## src/rtl/tone_sequencer.sv

```systemverilog
// Note-playback engine: plays one accepted note as a square wave for its duration
// (timed by the 1 ms input), then inserts a fixed silent gap before reporting done.
module tone_sequencer #(
    parameter int HALF_W = 18,
    parameter int DUR_W  = 12,
    parameter int GAP_MS = 20
) (
    input  logic              clk,
    input  logic              rst_n,
    input  logic              clk_1ms,
    input  logic              stop,
    input  logic              note_valid,
    output logic              note_ready,
    input  logic [HALF_W-1:0] note_half,
    input  logic [DUR_W-1:0]  note_dur,
    output logic              buzzer,
    output logic              busy,
    output logic              note_done,
    output logic [1:0]        dbg_state
);

    localparam int GAP_W = (GAP_MS > 0) ? $clog2(GAP_MS + 1) : 1;
    localparam int MS_W  = (DUR_W > GAP_W) ? DUR_W : GAP_W;
    localparam logic [MS_W-1:0] GAP_LAST = MS_W'(GAP_MS - 1);

    typedef enum logic [1:0] {
        ST_IDLE = 2'd0,
        ST_PLAY = 2'd1,
        ST_GAP  = 2'd2
    } state_t;

    state_t            r_state, w_state_nxt;
    logic              r_clk_1ms_q;
    logic [HALF_W-1:0] r_half_q, w_half_nxt;
    logic [HALF_W-1:0] r_tone_cnt, w_tone_nxt;
    logic [DUR_W-1:0]  r_dur_q, w_dur_nxt;
    logic [MS_W-1:0]   r_ms_cnt, w_ms_nxt;
    logic              r_buzzer, w_buzzer_nxt;
    logic              r_note_done, w_done_nxt;

    logic              w_ms_tick;
    logic              w_accept;
    logic              w_tone_wrap;
    logic              w_play_last;
    logic              w_gap_last;
    logic [MS_W-1:0]   w_dur_last;

    // Handshake: a note transfers on any cycle where note_valid and note_ready are both
    // high; note_ready is high only in IDLE with stop low, so stop always wins.
    assign note_ready  = (r_state == ST_IDLE) & ~stop;
    assign w_accept    = note_valid & note_ready;

    assign w_ms_tick   = clk_1ms & ~r_clk_1ms_q;
    assign w_dur_last  = MS_W'(r_dur_q) - MS_W'(1);
    assign w_play_last = w_ms_tick & (r_ms_cnt == w_dur_last);
    assign w_gap_last  = w_ms_tick & (r_ms_cnt == GAP_LAST);
    assign w_tone_wrap = (r_tone_cnt == (r_half_q - HALF_W'(1)));

    always_comb begin
        w_state_nxt  = r_state;
        w_half_nxt   = r_half_q;
        w_dur_nxt    = r_dur_q;
        w_tone_nxt   = r_tone_cnt;
        w_ms_nxt     = r_ms_cnt;
        w_buzzer_nxt = r_buzzer;
        w_done_nxt   = 1'b0;

        if (stop) begin
            w_state_nxt  = ST_IDLE;
            w_tone_nxt   = '0;
            w_ms_nxt     = '0;
            w_buzzer_nxt = 1'b0;
        end else begin
            case (r_state)
                ST_IDLE: begin
                    if (w_accept) begin
                        w_half_nxt   = note_half;
                        w_dur_nxt    = note_dur;
                        w_tone_nxt   = '0;
                        w_ms_nxt     = '0;
                        w_buzzer_nxt = 1'b0;
                        if (note_dur == '0) begin
                            w_done_nxt = 1'b1;
                        end else begin
                            w_state_nxt = ST_PLAY;
                        end
                    end
                end
                ST_PLAY: begin
                    // A zero half-period is a rest: keep the pin low for the whole note.
                    if (r_half_q == '0) begin
                        w_buzzer_nxt = 1'b0;
                        w_tone_nxt   = '0;
                    end else if (w_tone_wrap) begin
                        w_buzzer_nxt = ~r_buzzer;
                        w_tone_nxt   = '0;
                    end else begin
                        w_tone_nxt = r_tone_cnt + HALF_W'(1);
                    end
                    if (w_ms_tick) begin
                        if (w_play_last) begin
                            w_buzzer_nxt = 1'b0;
                            w_tone_nxt   = '0;
                            w_ms_nxt     = '0;
                            if (GAP_MS > 0) begin
                                w_state_nxt = ST_GAP;
                            end else begin
                                w_state_nxt = ST_IDLE;
                                w_done_nxt  = 1'b1;
                            end
                        end else begin
                            w_ms_nxt = r_ms_cnt + MS_W'(1);
                        end
                    end
                end
                ST_GAP: begin
                    w_buzzer_nxt = 1'b0;
                    if (w_ms_tick) begin
                        if (w_gap_last) begin
                            w_state_nxt = ST_IDLE;
                            w_ms_nxt    = '0;
                            w_done_nxt  = 1'b1;
                        end else begin
                            w_ms_nxt = r_ms_cnt + MS_W'(1);
                        end
                    end
                end
                default: begin
                    w_state_nxt  = ST_IDLE;
                    w_buzzer_nxt = 1'b0;
                end
            endcase
        end
    end

    always_ff @(posedge clk or negedge rst_n) begin
        if (!rst_n) begin
            r_state     <= ST_IDLE;
            r_clk_1ms_q <= 1'b0;
            r_half_q    <= '0;
            r_dur_q     <= '0;
            r_tone_cnt  <= '0;
            r_ms_cnt    <= '0;
            r_buzzer    <= 1'b0;
            r_note_done <= 1'b0;
        end else begin
            r_state     <= w_state_nxt;
            r_clk_1ms_q <= clk_1ms;
            r_half_q    <= w_half_nxt;
            r_dur_q     <= w_dur_nxt;
            r_tone_cnt  <= w_tone_nxt;
            r_ms_cnt    <= w_ms_nxt;
            r_buzzer    <= w_buzzer_nxt;
            r_note_done <= w_done_nxt;
        end
    end

    assign buzzer    = r_buzzer;
    assign note_done = r_note_done;
    assign busy      = (r_state != ST_IDLE);
    assign dbg_state = r_state;

endmodule
```

## config.mk

```make
export PLATFORM = ihp-sg13g2
export DESIGN_NAME = tone_sequencer
export DESIGN_NICKNAME = d
export VERILOG_FILES = /design/src/rtl/tone_sequencer.sv
export SDC_FILE = /design/constraint.sdc
export NUM_CORES = 1
export LEC_CHECK = 0
export ABC_CLOCK_PERIOD_IN_PS = 2600
export BUFFER_PORTS_ARGS = -buffer_cell sg13g2_buf_2
export CORE_MARGIN = 35
export CORE_UTILIZATION = 45
export CTS_CLUSTER_DIAMETER = 200
export CTS_CLUSTER_SIZE = 6
export DETAILED_ROUTE_END_ITERATION = 7
export GPL_ROUTABILITY_DRIVEN = 0
export GPL_TIMING_DRIVEN = 0
export MAX_ROUTING_LAYER = Metal4
export PLACE_DENSITY = 0.75
export SLEW_MARGIN = 20
export SYNTH_ARGS = -nofsm -noshare
export SYNTH_HDL_FRONTEND = slang
export SYNTH_SLANG_ARGS = --single-unit
```

## constraint.sdc

```tcl
create_clock -name clk -period 2.6 [get_ports clk]
set_input_delay 0.39 -clock clk [delete_from_list [all_inputs] [get_ports clk]]
set_output_delay 0.39 -clock clk [all_outputs]
set_load 0.03 [all_outputs]
```

Word-level counts from Yosys, hierarchy flattened:

Cells that the tools add are included.

* logic and storage cells: 76
* input port bits: 35
* register bits: 65

* reductions and logical operators: 10
* muxes and demuxes: 35
* bitwise operators: 8
* add/subtract/negate cells: 4
* eq/ne operators: 11

Operators by type and width (count)
* $mux 18: 6
* $mux 12: 6
* $pmux 12 s3: 1
* $pmux 18 s2: 1
* $add 18x1->18 const B: 1
* $eq 18x18->1: 1
* $logic_not 18->1: 1
* $ne 3x3->1 const B: 6
* $sub 18x1->18 const B: 1
* $mux 2: 7
* $add 12x1->12 const B: 1
* $eq 12x12->1: 1
* $eq 12x5->1 const B: 1
* $logic_not 12->1: 1
* $sub 12x1->12 const B: 1
* $mux 1: 11
* $pmux 2 s3: 1
* $reduce_and 6->1: 1
* $and 1x1->1: 5
* $pmux 1 s2: 2
* $reduce_and 4->1: 1
* $reduce_bool 4->1: 1
* $not 1->1: 3
* $reduce_and 3->1: 1
* other kinds (6): 6

Longest topological paths before layout:

Gate-level depths: netlist of the first run.

* depth in word-level cells: 8
* depth in mapped cells: 13

Worst setup path after synthesis of the first run:

Ideal clock, no wire load.

* path type: register to register
* start point: reg r_half_q[5]
* end point: reg r_tone_cnt[13]
* path buffers: 3
* setup time: 0.118 ns
* cell stages (with the launch flop): 13
* arrival time: 1.771 ns
* setup slack: 0.711 ns
* cells stage by stage: dfrbpq_1 > buf_8 > nor4_2 > nand4_1 > or3_1 > a221oi_1 > nand4_1 > nor4_2 > or4_1 > buf_8 > nor2b_2 > buf_8 > nor2_1

* longest elaborated chain between the ends: 8

Ends and longest elaborated chain
* start, declared: RTL line 34 `logic [HALF_W-1:0] r_half_q, w_half_nxt;`
* start signal, assigned: RTL line 149 `r_half_q <= w_half_nxt;`
* $sub 18x1->18: RTL line 57 `assign w_tone_wrap = (r_tone_cnt == (r_half_q - HALF_W'(1)));`
* $eq 18x18->1: RTL line 57
* $mux 18: RTL line 94 `end else if (w_tone_wrap) begin`
* $mux 18 *: RTL line 91 `if (r_half_q == '0) begin`
* $mux 18: RTL line 101 `if (w_play_last) begin`
* $mux 18 *: RTL line 100 `if (w_ms_tick) begin`
* $pmux 18 s2 *: RTL line 74 `case (r_state)`
* $mux 18 *: RTL line 68 `if (stop) begin`
* end signal, assigned: RTL line 151 `r_tone_cnt <= w_tone_nxt;`
* end, declared: RTL line 35 `logic [HALF_W-1:0] r_tone_cnt, w_tone_nxt;`

Mark *: on every way between the ends. The rest lies on a longest branch, timed or not.
A chain may end at the register's enable or synchronous reset.

Final worst setup path of the first run:

* start point: reg r_half_q[5]
* end point: reg r_tone_cnt[11]

Same word-level chain as after synthesis.

==> flow_summary_export.csv, run 1 <==
group,metric,value,unit
placed_design,dp_hpwl,10000,um
detailed_routing,wl_metal3,5900,um
placed_design,placed_cells,465,
detailed_routing,drt_iter0_drc,116,
synth,syn-num-nets,442,
grt,grt_pass1_wl,20600,um
clocking,cts_tree,"built",
power_and_ir_drop,p_leak,490,nW
clocking,cts_resized,0,
cells_and_area,multiInputGateArea,3480,um^2
sta,drv_fanout,1,
floorplan,num_tap_cells,0,
grt,grt_pass1_vias,3225,
synth,netlist_instances,407,
grt,grt_usage,0.0640,
power_and_ir_drop,switchingPower,0.690,mW
cells_and_area,instances_no_fill,497,
synth,ys_ff_latch,65,
sta,timing.slew.headroom,0.853,
grt,grt-ovfl-total,0,
sta,final.setup.worst_slack,0.286,ns
sta,rsz0062_at_grt,"no",
sta,finalSetupViolCount,0,
synth,ys_warn_count,1,
cells_and_area,area_delta_synth_final,13.6,%
critical_path,path_class,"flip-flop to flip-flop",
cells_and_area,final_core_utilization,0.531,
critical_path,cp.required,2.81,ns
sta,period_share,0.890,
detailed_routing,highest_layer,"Metal4",
hold_path,hp-class,"primary input to flip-flop",
job,drv_cap,0,
floorplan,initial_core_util,0.468,
sta,tns,0,ns
synth,avgSynthCellArea,17.4,um^2
synth,syn_area,7090,um^2
sta,worst_hold_slack,0.162,ns
power_and_ir_drop,power_density,383,nW/um^2
clocking,cts_hold_buf,0,
critical_path,crit_fanout,8,
clocking,clk_latency,0.33,ns
power_and_ir_drop,p_int,2.39,mW
floorplan,die_w,195,um
detailed_routing,vias,3150,
sta,skew,0.00348,ns
power_and_ir_drop,switching_share,0.224,
clocking,cts.clk_slew.worst_paths,0.03,ns
floorplan,dieArea,38200,um^2
sta,slew_viol_final,0,
power_and_ir_drop,comb_power_share,0.196,
clocking,cts_max_level,4,
grt,antenna_found_initial,0,
critical_path,cp-start-kind,"flip-flop",
clocking,cts_root_buf,"buf_4",
detailed_routing,vias_per_cell,6.34,
power_and_ir_drop,p_seq_frac,0.552,
power_and_ir_drop,ir_drop,4.38,mV
grt,grt_max_degree,17,
detailed_routing,drc,0,
synth,ys_types,35,
power_and_ir_drop,power.share.clock,0.252,
detailed_routing,wire_per_inst,26.1,um
clocking,cts_inserted_buffers,17,
floorplan,coreArea,15200,um^2
sta,min_period,2.31,ns
detailed_routing,dr_wl_metal4,352,um
clocking,clk_path_buf_depth,2,
critical_path,end_kind,"flip-flop",
placed_design,io_buffers,39,
synth,yosysTopAreaCell,"dfrbpq_1",
floorplan,ioPinCount,41,
run_status,violations,"fanout limit",
floorplan,rows,32,
sta,tightestPinTransition,0.369,ns
detailed_routing,ant_nets,0,
cells_and_area,num_antenna_cells,0,
synth,ys_seq_area_frac,0.449,
sta,hold_violations,0,
synth,synth_ff_type,"dfrbpq_1",
run_status,run_status,"complete, but fails checks",
cells_and_area,drive_gt1_frac,0.163,
clocking,clock-sinks,65,
cells_and_area,n_fill_cell,834,
cells_and_area,seq_area,3180,um^2
detailed_routing,firstDrtPassIters,4,
placed_design,dp_slack,0.284,ns
sta,max_freq,432,MHz
critical_path,worst-endpoint-arrival,2.53,ns
synth,synth_area_leaders,"dfrbpq_1 (45%), mux2_1 (10%), xor2_1 (4.7%)",
detailed_routing,wl_metal2,6740,um
cells_and_area,nets,519,
synth,synth.top_cell.area_share,0.449,
detailed_routing,wl,13000,um
floorplan,chipHeight,195,um
clocking,cts_setup_buffers,0,
-- cell families after synthesis --
logic type	Yosys count	synth area share
and+or+nand+nor	172	0.235
buffers and inverters	41	0.0597
muxes	41	0.105
AOI/OAI and AO/OA	44	0.0607
DFF	65	0.449
xor gates and xnor gates	44	0.0901
-- path summary, 6_finish.rpt --
kind / cells past startpoint / slack [ns] / to / start
worst max-delay path: 13 / 0.29 / r_tone_cnt[11] / r_half_q[5]
min in group asynchronous: 3 / 0.55 / r_tone_cnt[4] / rst_n
worst max register to register: 13 / 0.29 / r_tone_cnt[11] / r_half_q[5]
max in group asynchronous: 4 / 1.65 / r_half_q[8] / rst_n
worst min register to register: 2 / 0.31 / buzzer / buzzer
worst min-delay path: 1 / 0.16 / r_clk_1ms_q / clk_1ms
-- registers in the layout, indices dropped and copies added, names as in the netlist --
name,count
r_half_q,18
r_tone_cnt,18
r_dur_q,12
r_ms_cnt,12
dbg_state,2
buzzer,1
note_done,1
r_clk_1ms_q,1
-- power groups by stage --
stage	registers, mW	logic [mW]	clock network (mW)
CTS	1.70	0.604	0.793
global placement	1.71	0.566	0
floorplan	1.68	0.466	0
global route	1.72	0.654	0.836
finish	1.70	0.603	0.777
detailed placement	1.72	0.597	0
-- worst max-delay path: stages, from the launching register on --
cell and delay, ns:
dfrbpq_1 0.18, buf_8 0.08, nor4_2 0.20, nand4_1 0.31, or3_1 0.21, a221oi_1 0.14, nand4_1 0.23, nor4_2 0.15
or4_1 0.14, buf_8 0.09, nor2b_2 0.14, buf_8 0.10, buf_1 0.15, nor2_1 0.07
-- cell type report --
class | count | share of cell area
Timing Repair Buffer | 58 | 0.0611
Inverter | 15 | 0.0101
Multi-Input combinational cell | 301 | 0.432
Buffer | 26 | 0.0424
Clock buffer | 17 | 0.0487
Clock inverter | 15 | 0.0101
Sequential cell | 65 | 0.395
-- placed cells by master, fill, tap and decap left out, types with 2 or more instances in the layout --
cell      count
or4_1         3
nor4_2        4
or2_1         4
nand2_1      20
a22oi_1       3
nor2b_2       2
nand2b_1     16
a21o_1        4
o21ai_1      16
a21oi_1      19
buf_2        40
nor2_1       35
buf_1        32
nand3_1      14
buf_8        23
nor3_1       19
nor2b_1      11
xnor2_1      21
xor2_1       23
mux2_1       39
a221oi_1      2
inv_1        30
dfrbpq_1     65
mux2_2        2
nand3b_1      7
or3_1         2
and4_1        5
nor4_1       12
or3_2         2
nand4_1      10
buf_4         6
and2_1        3
-- Yosys cell counts, types with 5 or more instances --
| master | instances |
|---|---|
| dfrbpq_1 | 65 |
| mux2_1 | 39 |
| nor2_1 | 35 |
| xor2_1 | 23 |
| xnor2_1 | 21 |
| nand2_1 | 20 |
| a21oi_1 | 19 |
| nor3_1 | 19 |
| nand2b_1 | 16 |
| o21ai_1 | 16 |
| inv_1 | 15 |
| nand3_1 | 14 |
| buf_1 | 13 |
| nor4_1 | 12 |
| nor2b_1 | 11 |
| nand4_1 | 10 |
| buf_8 | 7 |
| nand3b_1 | 7 |
| and4_1 | 5 |
| buf_4 | 5 |
-- metrics by stage --
stage / instance area (um^2) / total power [mW]
after floorplan: 7090 / 2.15
after global placement: 7440 / 2.28
after detailed placement: 7580 / 2.31
after CTS: 8050 / 3.10
after global routing: 8050 / 3.21
final: 8050 / 3.08
-- per-layer routing --
metal   GRT usage  up-vias
Metal5          -        -
Metal4          0        0
Metal3     0.0762       71
Metal2      0.113     1449
Metal1          -     1630
Power figures use the tool's default switching activity.
==> inputs of run 2 (changes only) <==
--- a/config.mk
+++ b/config.mk
@@ -8,14 +8,14 @@
 export ABC_CLOCK_PERIOD_IN_PS = 2600
 export BUFFER_PORTS_ARGS = -buffer_cell sg13g2_buf_2
 export CORE_MARGIN = 35
-export CORE_UTILIZATION = 45
+export CORE_UTILIZATION = 55
 export CTS_CLUSTER_DIAMETER = 200
 export CTS_CLUSTER_SIZE = 6
 export DETAILED_ROUTE_END_ITERATION = 7
 export GPL_ROUTABILITY_DRIVEN = 0
 export GPL_TIMING_DRIVEN = 0
 export MAX_ROUTING_LAYER = Metal4
-export PLACE_DENSITY = 0.75
+export PLACE_DENSITY = 0.88
 export SLEW_MARGIN = 20
 export SYNTH_ARGS = -nofsm -noshare
 export SYNTH_HDL_FRONTEND = slang
==> flow_summary_export.csv, run 2 (same netlist as run 1, synthesis figures left out) <==
group,metric,value,unit
run_status,run_status,"complete, but fails checks",
run_status,violations,"fanout limit",
critical_path,r2r_start,"r_half_q[5]",
detailed_routing,wl,13300,um
sta,tns,0,ns
cells_and_area,drive_gt1_frac,0.163,
floorplan,ioPinCount,41,
critical_path,cp-startpoint,"r_half_q[5]",
critical_path,regToRegSetupSlack,0.25,ns
cells_and_area,fin_area,8050,um^2
detailed_routing,drc,0,
placed_design,dp_hpwl,10400,um
sta,slew_viol_final,0,
critical_path,crit_fanout,8,
sta,timing.slew.headroom,0.850,
floorplan,die_w,184,um
clocking,cts.clk_slew.worst_paths,0.03,ns
critical_path,r2r_end,"r_tone_cnt[17]",
detailed_routing,vias,3179,
detailed_routing,firstDrtPassIters,4,
clocking,cts_root_buf,"buf_4",
clocking,cts_inserted_buffers,17,
critical_path,worst-endpoint-arrival,2.56,ns
critical_path,crit_end,"r_tone_cnt[17]",
power_and_ir_drop,power_density,384,nW/um^2
sta,min_period,2.35,ns
cells_and_area,num_antenna_cells,0,
sta,worst_hold_slack,0.161,ns
clocking,cts_resized,0,
placed_design,placed_cells,465,
clocking,clk_path_buf_depth,2,
grt,grt_pass1_vias,3123,
sta,tightestPinTransition,0.377,ns
cells_and_area,reg_top3,"r_half_q x18, r_tone_cnt x18",
critical_path,cp-start-kind,"flip-flop",
critical_path,cp.required,2.81,ns
grt,antenna_found_initial,0,
clocking,clock-sinks,65,
cells_and_area,instances_no_fill,497,
sta,finalSetupViolCount,0,
power_and_ir_drop,ir_drop,4.42,mV
grt,grt-ovfl-total,0,
detailed_routing,vias_per_cell,6.40,
grt,grt_max_degree,17,
placed_design,io_buffers,39,
hold_path,holdPathStages,1,
floorplan,num_tap_cells,0,
critical_path,end_kind,"flip-flop",
clocking,cts_hold_buf,0,
sta,max_freq,426,MHz
cells_and_area,final_common_cell,"dfrbpq_1",
placed_design,dpl_cell_area,7580,um^2
job,drv_cap,0,
clocking,cts_setup_buffers,0,
floorplan,rows,29,
power_and_ir_drop,fin_total_pwr,3.09,mW
floorplan,dieArea,33700,um^2
sta,rsz0062_at_grt,"no",
detailed_routing,ant_nets,0,
clocking,cts_tree,"built",
sta,drv_fanout,1,
floorplan,chipHeight,184,um
clocking,clk_latency,0.33,ns
clocking,cts_max_level,4,
cells_and_area,area_delta_synth_final,13.6,%
floorplan,initial_core_util,0.571,
cells_and_area,nets,519,
sta,skew,0.00421,ns
critical_path,path_class,"flip-flop to flip-flop",
power_and_ir_drop,p_leak,324,nW
floorplan,coreArea,12400,um^2
detailed_routing,drt_iter0_drc,230,
grt,grt_usage,0.0750,
cells_and_area,most-common-layout-cells,"dfrbpq_1 (65), buf_2 (40), mux2_1 (39), nor2_1 (35), buf_1 (32)",
critical_path,r2r_cells,13,
hold_path,hp-class,"primary input to flip-flop",
grt,grt_pass1_wl,20900,um
sta,hold_violations,0,
sta,period_share,0.903,
detailed_routing,wire_per_inst,26.8,um
-- run 2: power breakdown --
part / switching (mW) / internal (mW)
Sequential: 0.128 / 1.58
Clock: 0.296 / 0.480
Combinational: 0.272 / 0.334
Total: 0.696 / 2.39
-- run 2: area by class of cell --
type                       instances  area [um^2]
fill                             603         4370
multi-input combinational        301         3480
clock inverter                    15         81.6
clock buffer                      17          392
timing repair buffer              58          492
buffer                            26          341
sequential                        65         3180
inverter                          15         81.6
-- run 2: worst max-delay path, stage by stage (launching register included) --
cell,delay [ns]
dfrbpq_1,0.18
buf_8,0.08
nor4_2,0.22
nand4_1,0.30
or3_1,0.21
a221oi_1,0.15
nand4_1,0.22
nor4_2,0.16
or4_1,0.15
buf_8,0.09
nor2b_2,0.14
buf_8,0.10
buf_1,0.15
nor2_1,0.07
-- run 2: routing by layer --
metal	share of wire	up-vias	wire [um]	track usage
Metal5	0	-	0	-
Metal4	0.046	0	615	0.00155
Metal3	0.43	114	5680	0.0787
Metal2	0.53	1431	7030	0.144
Metal1	-	1634	-	-
-- run 2: through the flow --
stage | worst slack [ns] | utilization
floorplan | 0.711 | -
global placement | 0.503 | 0.599
detailed placement | 0.290 | 0.610
CTS | 0.262 | 0.648
global route | 0.0878 | 0.648
finish | 0.252 | 0.648
-- run 2: how the worst min path moves through the flow --
stage                           start          end
after CTS                     clk_1ms  r_clk_1ms_q
after global placement         buzzer       buzzer
final                         clk_1ms  r_clk_1ms_q
after floorplan           r_ms_cnt[2]  r_ms_cnt[2]
after global routing          clk_1ms  r_clk_1ms_q
after detailed placement       buzzer       buzzer
==> inputs of run 3 (changes only) <==
--- a/config.mk
+++ b/config.mk
@@ -15,7 +15,7 @@
 export GPL_ROUTABILITY_DRIVEN = 0
 export GPL_TIMING_DRIVEN = 0
 export MAX_ROUTING_LAYER = Metal4
-export PLACE_DENSITY = 0.88
+export PLACE_DENSITY = 0.77
 export SLEW_MARGIN = 20
 export SYNTH_ARGS = -nofsm -noshare
 export SYNTH_HDL_FRONTEND = slang
==> flow_summary_export.csv, run 3 (same netlist as run 1, synthesis figures left out) <==
group,metric,value,unit
run_status,run_status,"complete, but fails checks",
run_status,violations,"fanout limit",
detailed_routing,ant_nets,0,
cells_and_area,most-common-layout-cells,"dfrbpq_1 (65), buf_2 (40), mux2_1 (39), nor2_1 (35), buf_1 (31)",
power_and_ir_drop,p_leak,325,nW
cells_and_area,nets,518,
critical_path,cp.required,2.81,ns
clocking,cts_setup_buffers,0,
detailed_routing,dr_wl_metal4,173,um
detailed_routing,wire_per_inst,26.1,um
clocking,clk_path_buf_depth,2,
detailed_routing,wl_metal2,6610,um
detailed_routing,drt_iter0_drc,98,
sta,max_freq,419,MHz
clocking,cts_hold_buf,0,
grt,grt_pass1_wl,20600,um
cells_and_area,num_antenna_cells,0,
cells_and_area,reg_top3,"r_half_q x18, r_tone_cnt x18",
detailed_routing,vias_per_cell,6.15,
power_and_ir_drop,power_density,383,nW/um^2
detailed_routing,wl,12900,um
clocking,cts_root_buf,"buf_4",
floorplan,num_tap_cells,0,
clocking,clock-sinks,65,
placed_design,io_buffers,39,
floorplan,die_w,184,um
hold_path,hp-class,"primary input to flip-flop",
floorplan,initial_core_util,0.571,
critical_path,crit_fanout,8,
detailed_routing,firstDrtPassIters,4,
clocking,cts_max_level,4,
clocking,cts_tree,"built",
power_and_ir_drop,fin_total_pwr,3.08,mW
clocking,cts_inserted_buffers,17,
detailed_routing,wl_metal3,6150,um
placed_design,dp_slack,0.226,ns
clocking,cts.clk_slew.worst_paths,0.03,ns
sta,finalSetupViolCount,0,
sta,timing.slew.headroom,0.823,
sta,hold_violations,0,
floorplan,chipHeight,184,um
clocking,clk_latency,0.33,ns
sta,drv_fanout,1,
cells_and_area,final_common_cell,"dfrbpq_1",
critical_path,worst-endpoint-arrival,2.59,ns
sta,slew_viol_final,0,
placed_design,dp_hpwl,10200,um
floorplan,rows,29,
grt,antenna_found_initial,0,
sta,min_period,2.39,ns
sta,rsz0062_at_grt,"no",
critical_path,cp-start-kind,"flip-flop",
sta,skew,0.00499,ns
cells_and_area,area_delta_synth_final,13.5,%
critical_path,path_class,"flip-flop to flip-flop",
grt,grt-ovfl-total,0,
sta,final.setup.worst_slack,0.214,ns
power_and_ir_drop,ir_drop,3.89,mV
cells_and_area,drive_gt1_frac,0.163,
floorplan,coreArea,12400,um^2
detailed_routing,vias,3048,
cells_and_area,n_fill_cell,587,
sta,tns,0,ns
critical_path,end_kind,"flip-flop",
sta,tightestPinTransition,0.443,ns
grt,grt_pass1_vias,3214,
grt,grt_max_degree,17,
detailed_routing,drc,0,
job,drv_cap,0,
clocking,cts_resized,0,
floorplan,ioPinCount,41,
sta,period_share,0.918,
grt,grt_usage,0.0731,
floorplan,dieArea,33700,um^2
## run 3: changes by cell type in the layout (fill, tap and decap cells not counted), sizes merged
cell / previous run / this run
buf: 101 / 100
## run 3: where the power goes
part / internal, mW / total (mW) / switching, mW
logic: 0.334 / 0.602 / 0.269
clock network: 0.480 / 0.782 / 0.302
registers: 1.58 / 1.70 / 0.121
## run 3: through the flow
stage / hold WS [ns] / std cells / utilization / cell area (um^2)
5_1_grt: 0.125 / 496 / 0.648 / 8050
6_report: 0.160 / 496 / 0.648 / 8050
2_1_floorplan: 0.306 / 407 / - / 7090
4_1_cts: 0.149 / 496 / 0.648 / 8050
3_5_place_dp: 0.307 / 464 / 0.610 / 7570
3_3_place_gp: 0.287 / 446 / 0.599 / 7440
## run 3: area by class of cell
type | instances | area (um^2) | share of cell area
inverter | 15 | 81.6 | 0.0101
clock buffer | 17 | 392 | 0.0487
timing repair buffer | 57 | 484 | 0.0602
buffer | 26 | 341 | 0.0424
sequential | 65 | 3180 | 0.396
multi-input combinational | 301 | 3480 | 0.433
clock inverter | 15 | 81.6 | 0.0101
## run 3: worst max-delay path: stages (launching register included)
cell	delay, ns
dfrbpq_1	0.18
buf_8	0.08
nor3_2	0.21
nand4_1	0.31
or3_1	0.22
a221oi_1	0.14
nand4_1	0.23
nor4_2	0.15
or4_1	0.14
buf_8	0.09
nor2b_2	0.14
buf_8	0.11
buf_1	0.18
nor2_1	0.08
## run 3: path summary, 6_finish.rpt
check | from | endpoint | slack [ns] | cells after the start
max | r_half_q[1] | r_tone_cnt[11] | 0.21 | 13
min | clk_1ms | r_clk_1ms_q | 0.16 | 1
max reg2reg | r_half_q[1] | r_tone_cnt[11] | 0.21 | 13
min reg2reg | buzzer | buzzer | 0.32 | 2
max in group asynchronous | rst_n | r_tone_cnt[8] | 1.61 | 4
min in group asynchronous | rst_n | r_ms_cnt[3] | 0.39 | 2
## run 3: per-layer routing
metal,global-route usage,vias to the layer above,part of all wire
Metal1,-,1633,-
Metal2,0.123,1372,0.51
Metal3,0.0916,43,0.48
Metal4,0,0,0.013
Metal5,-,-,0
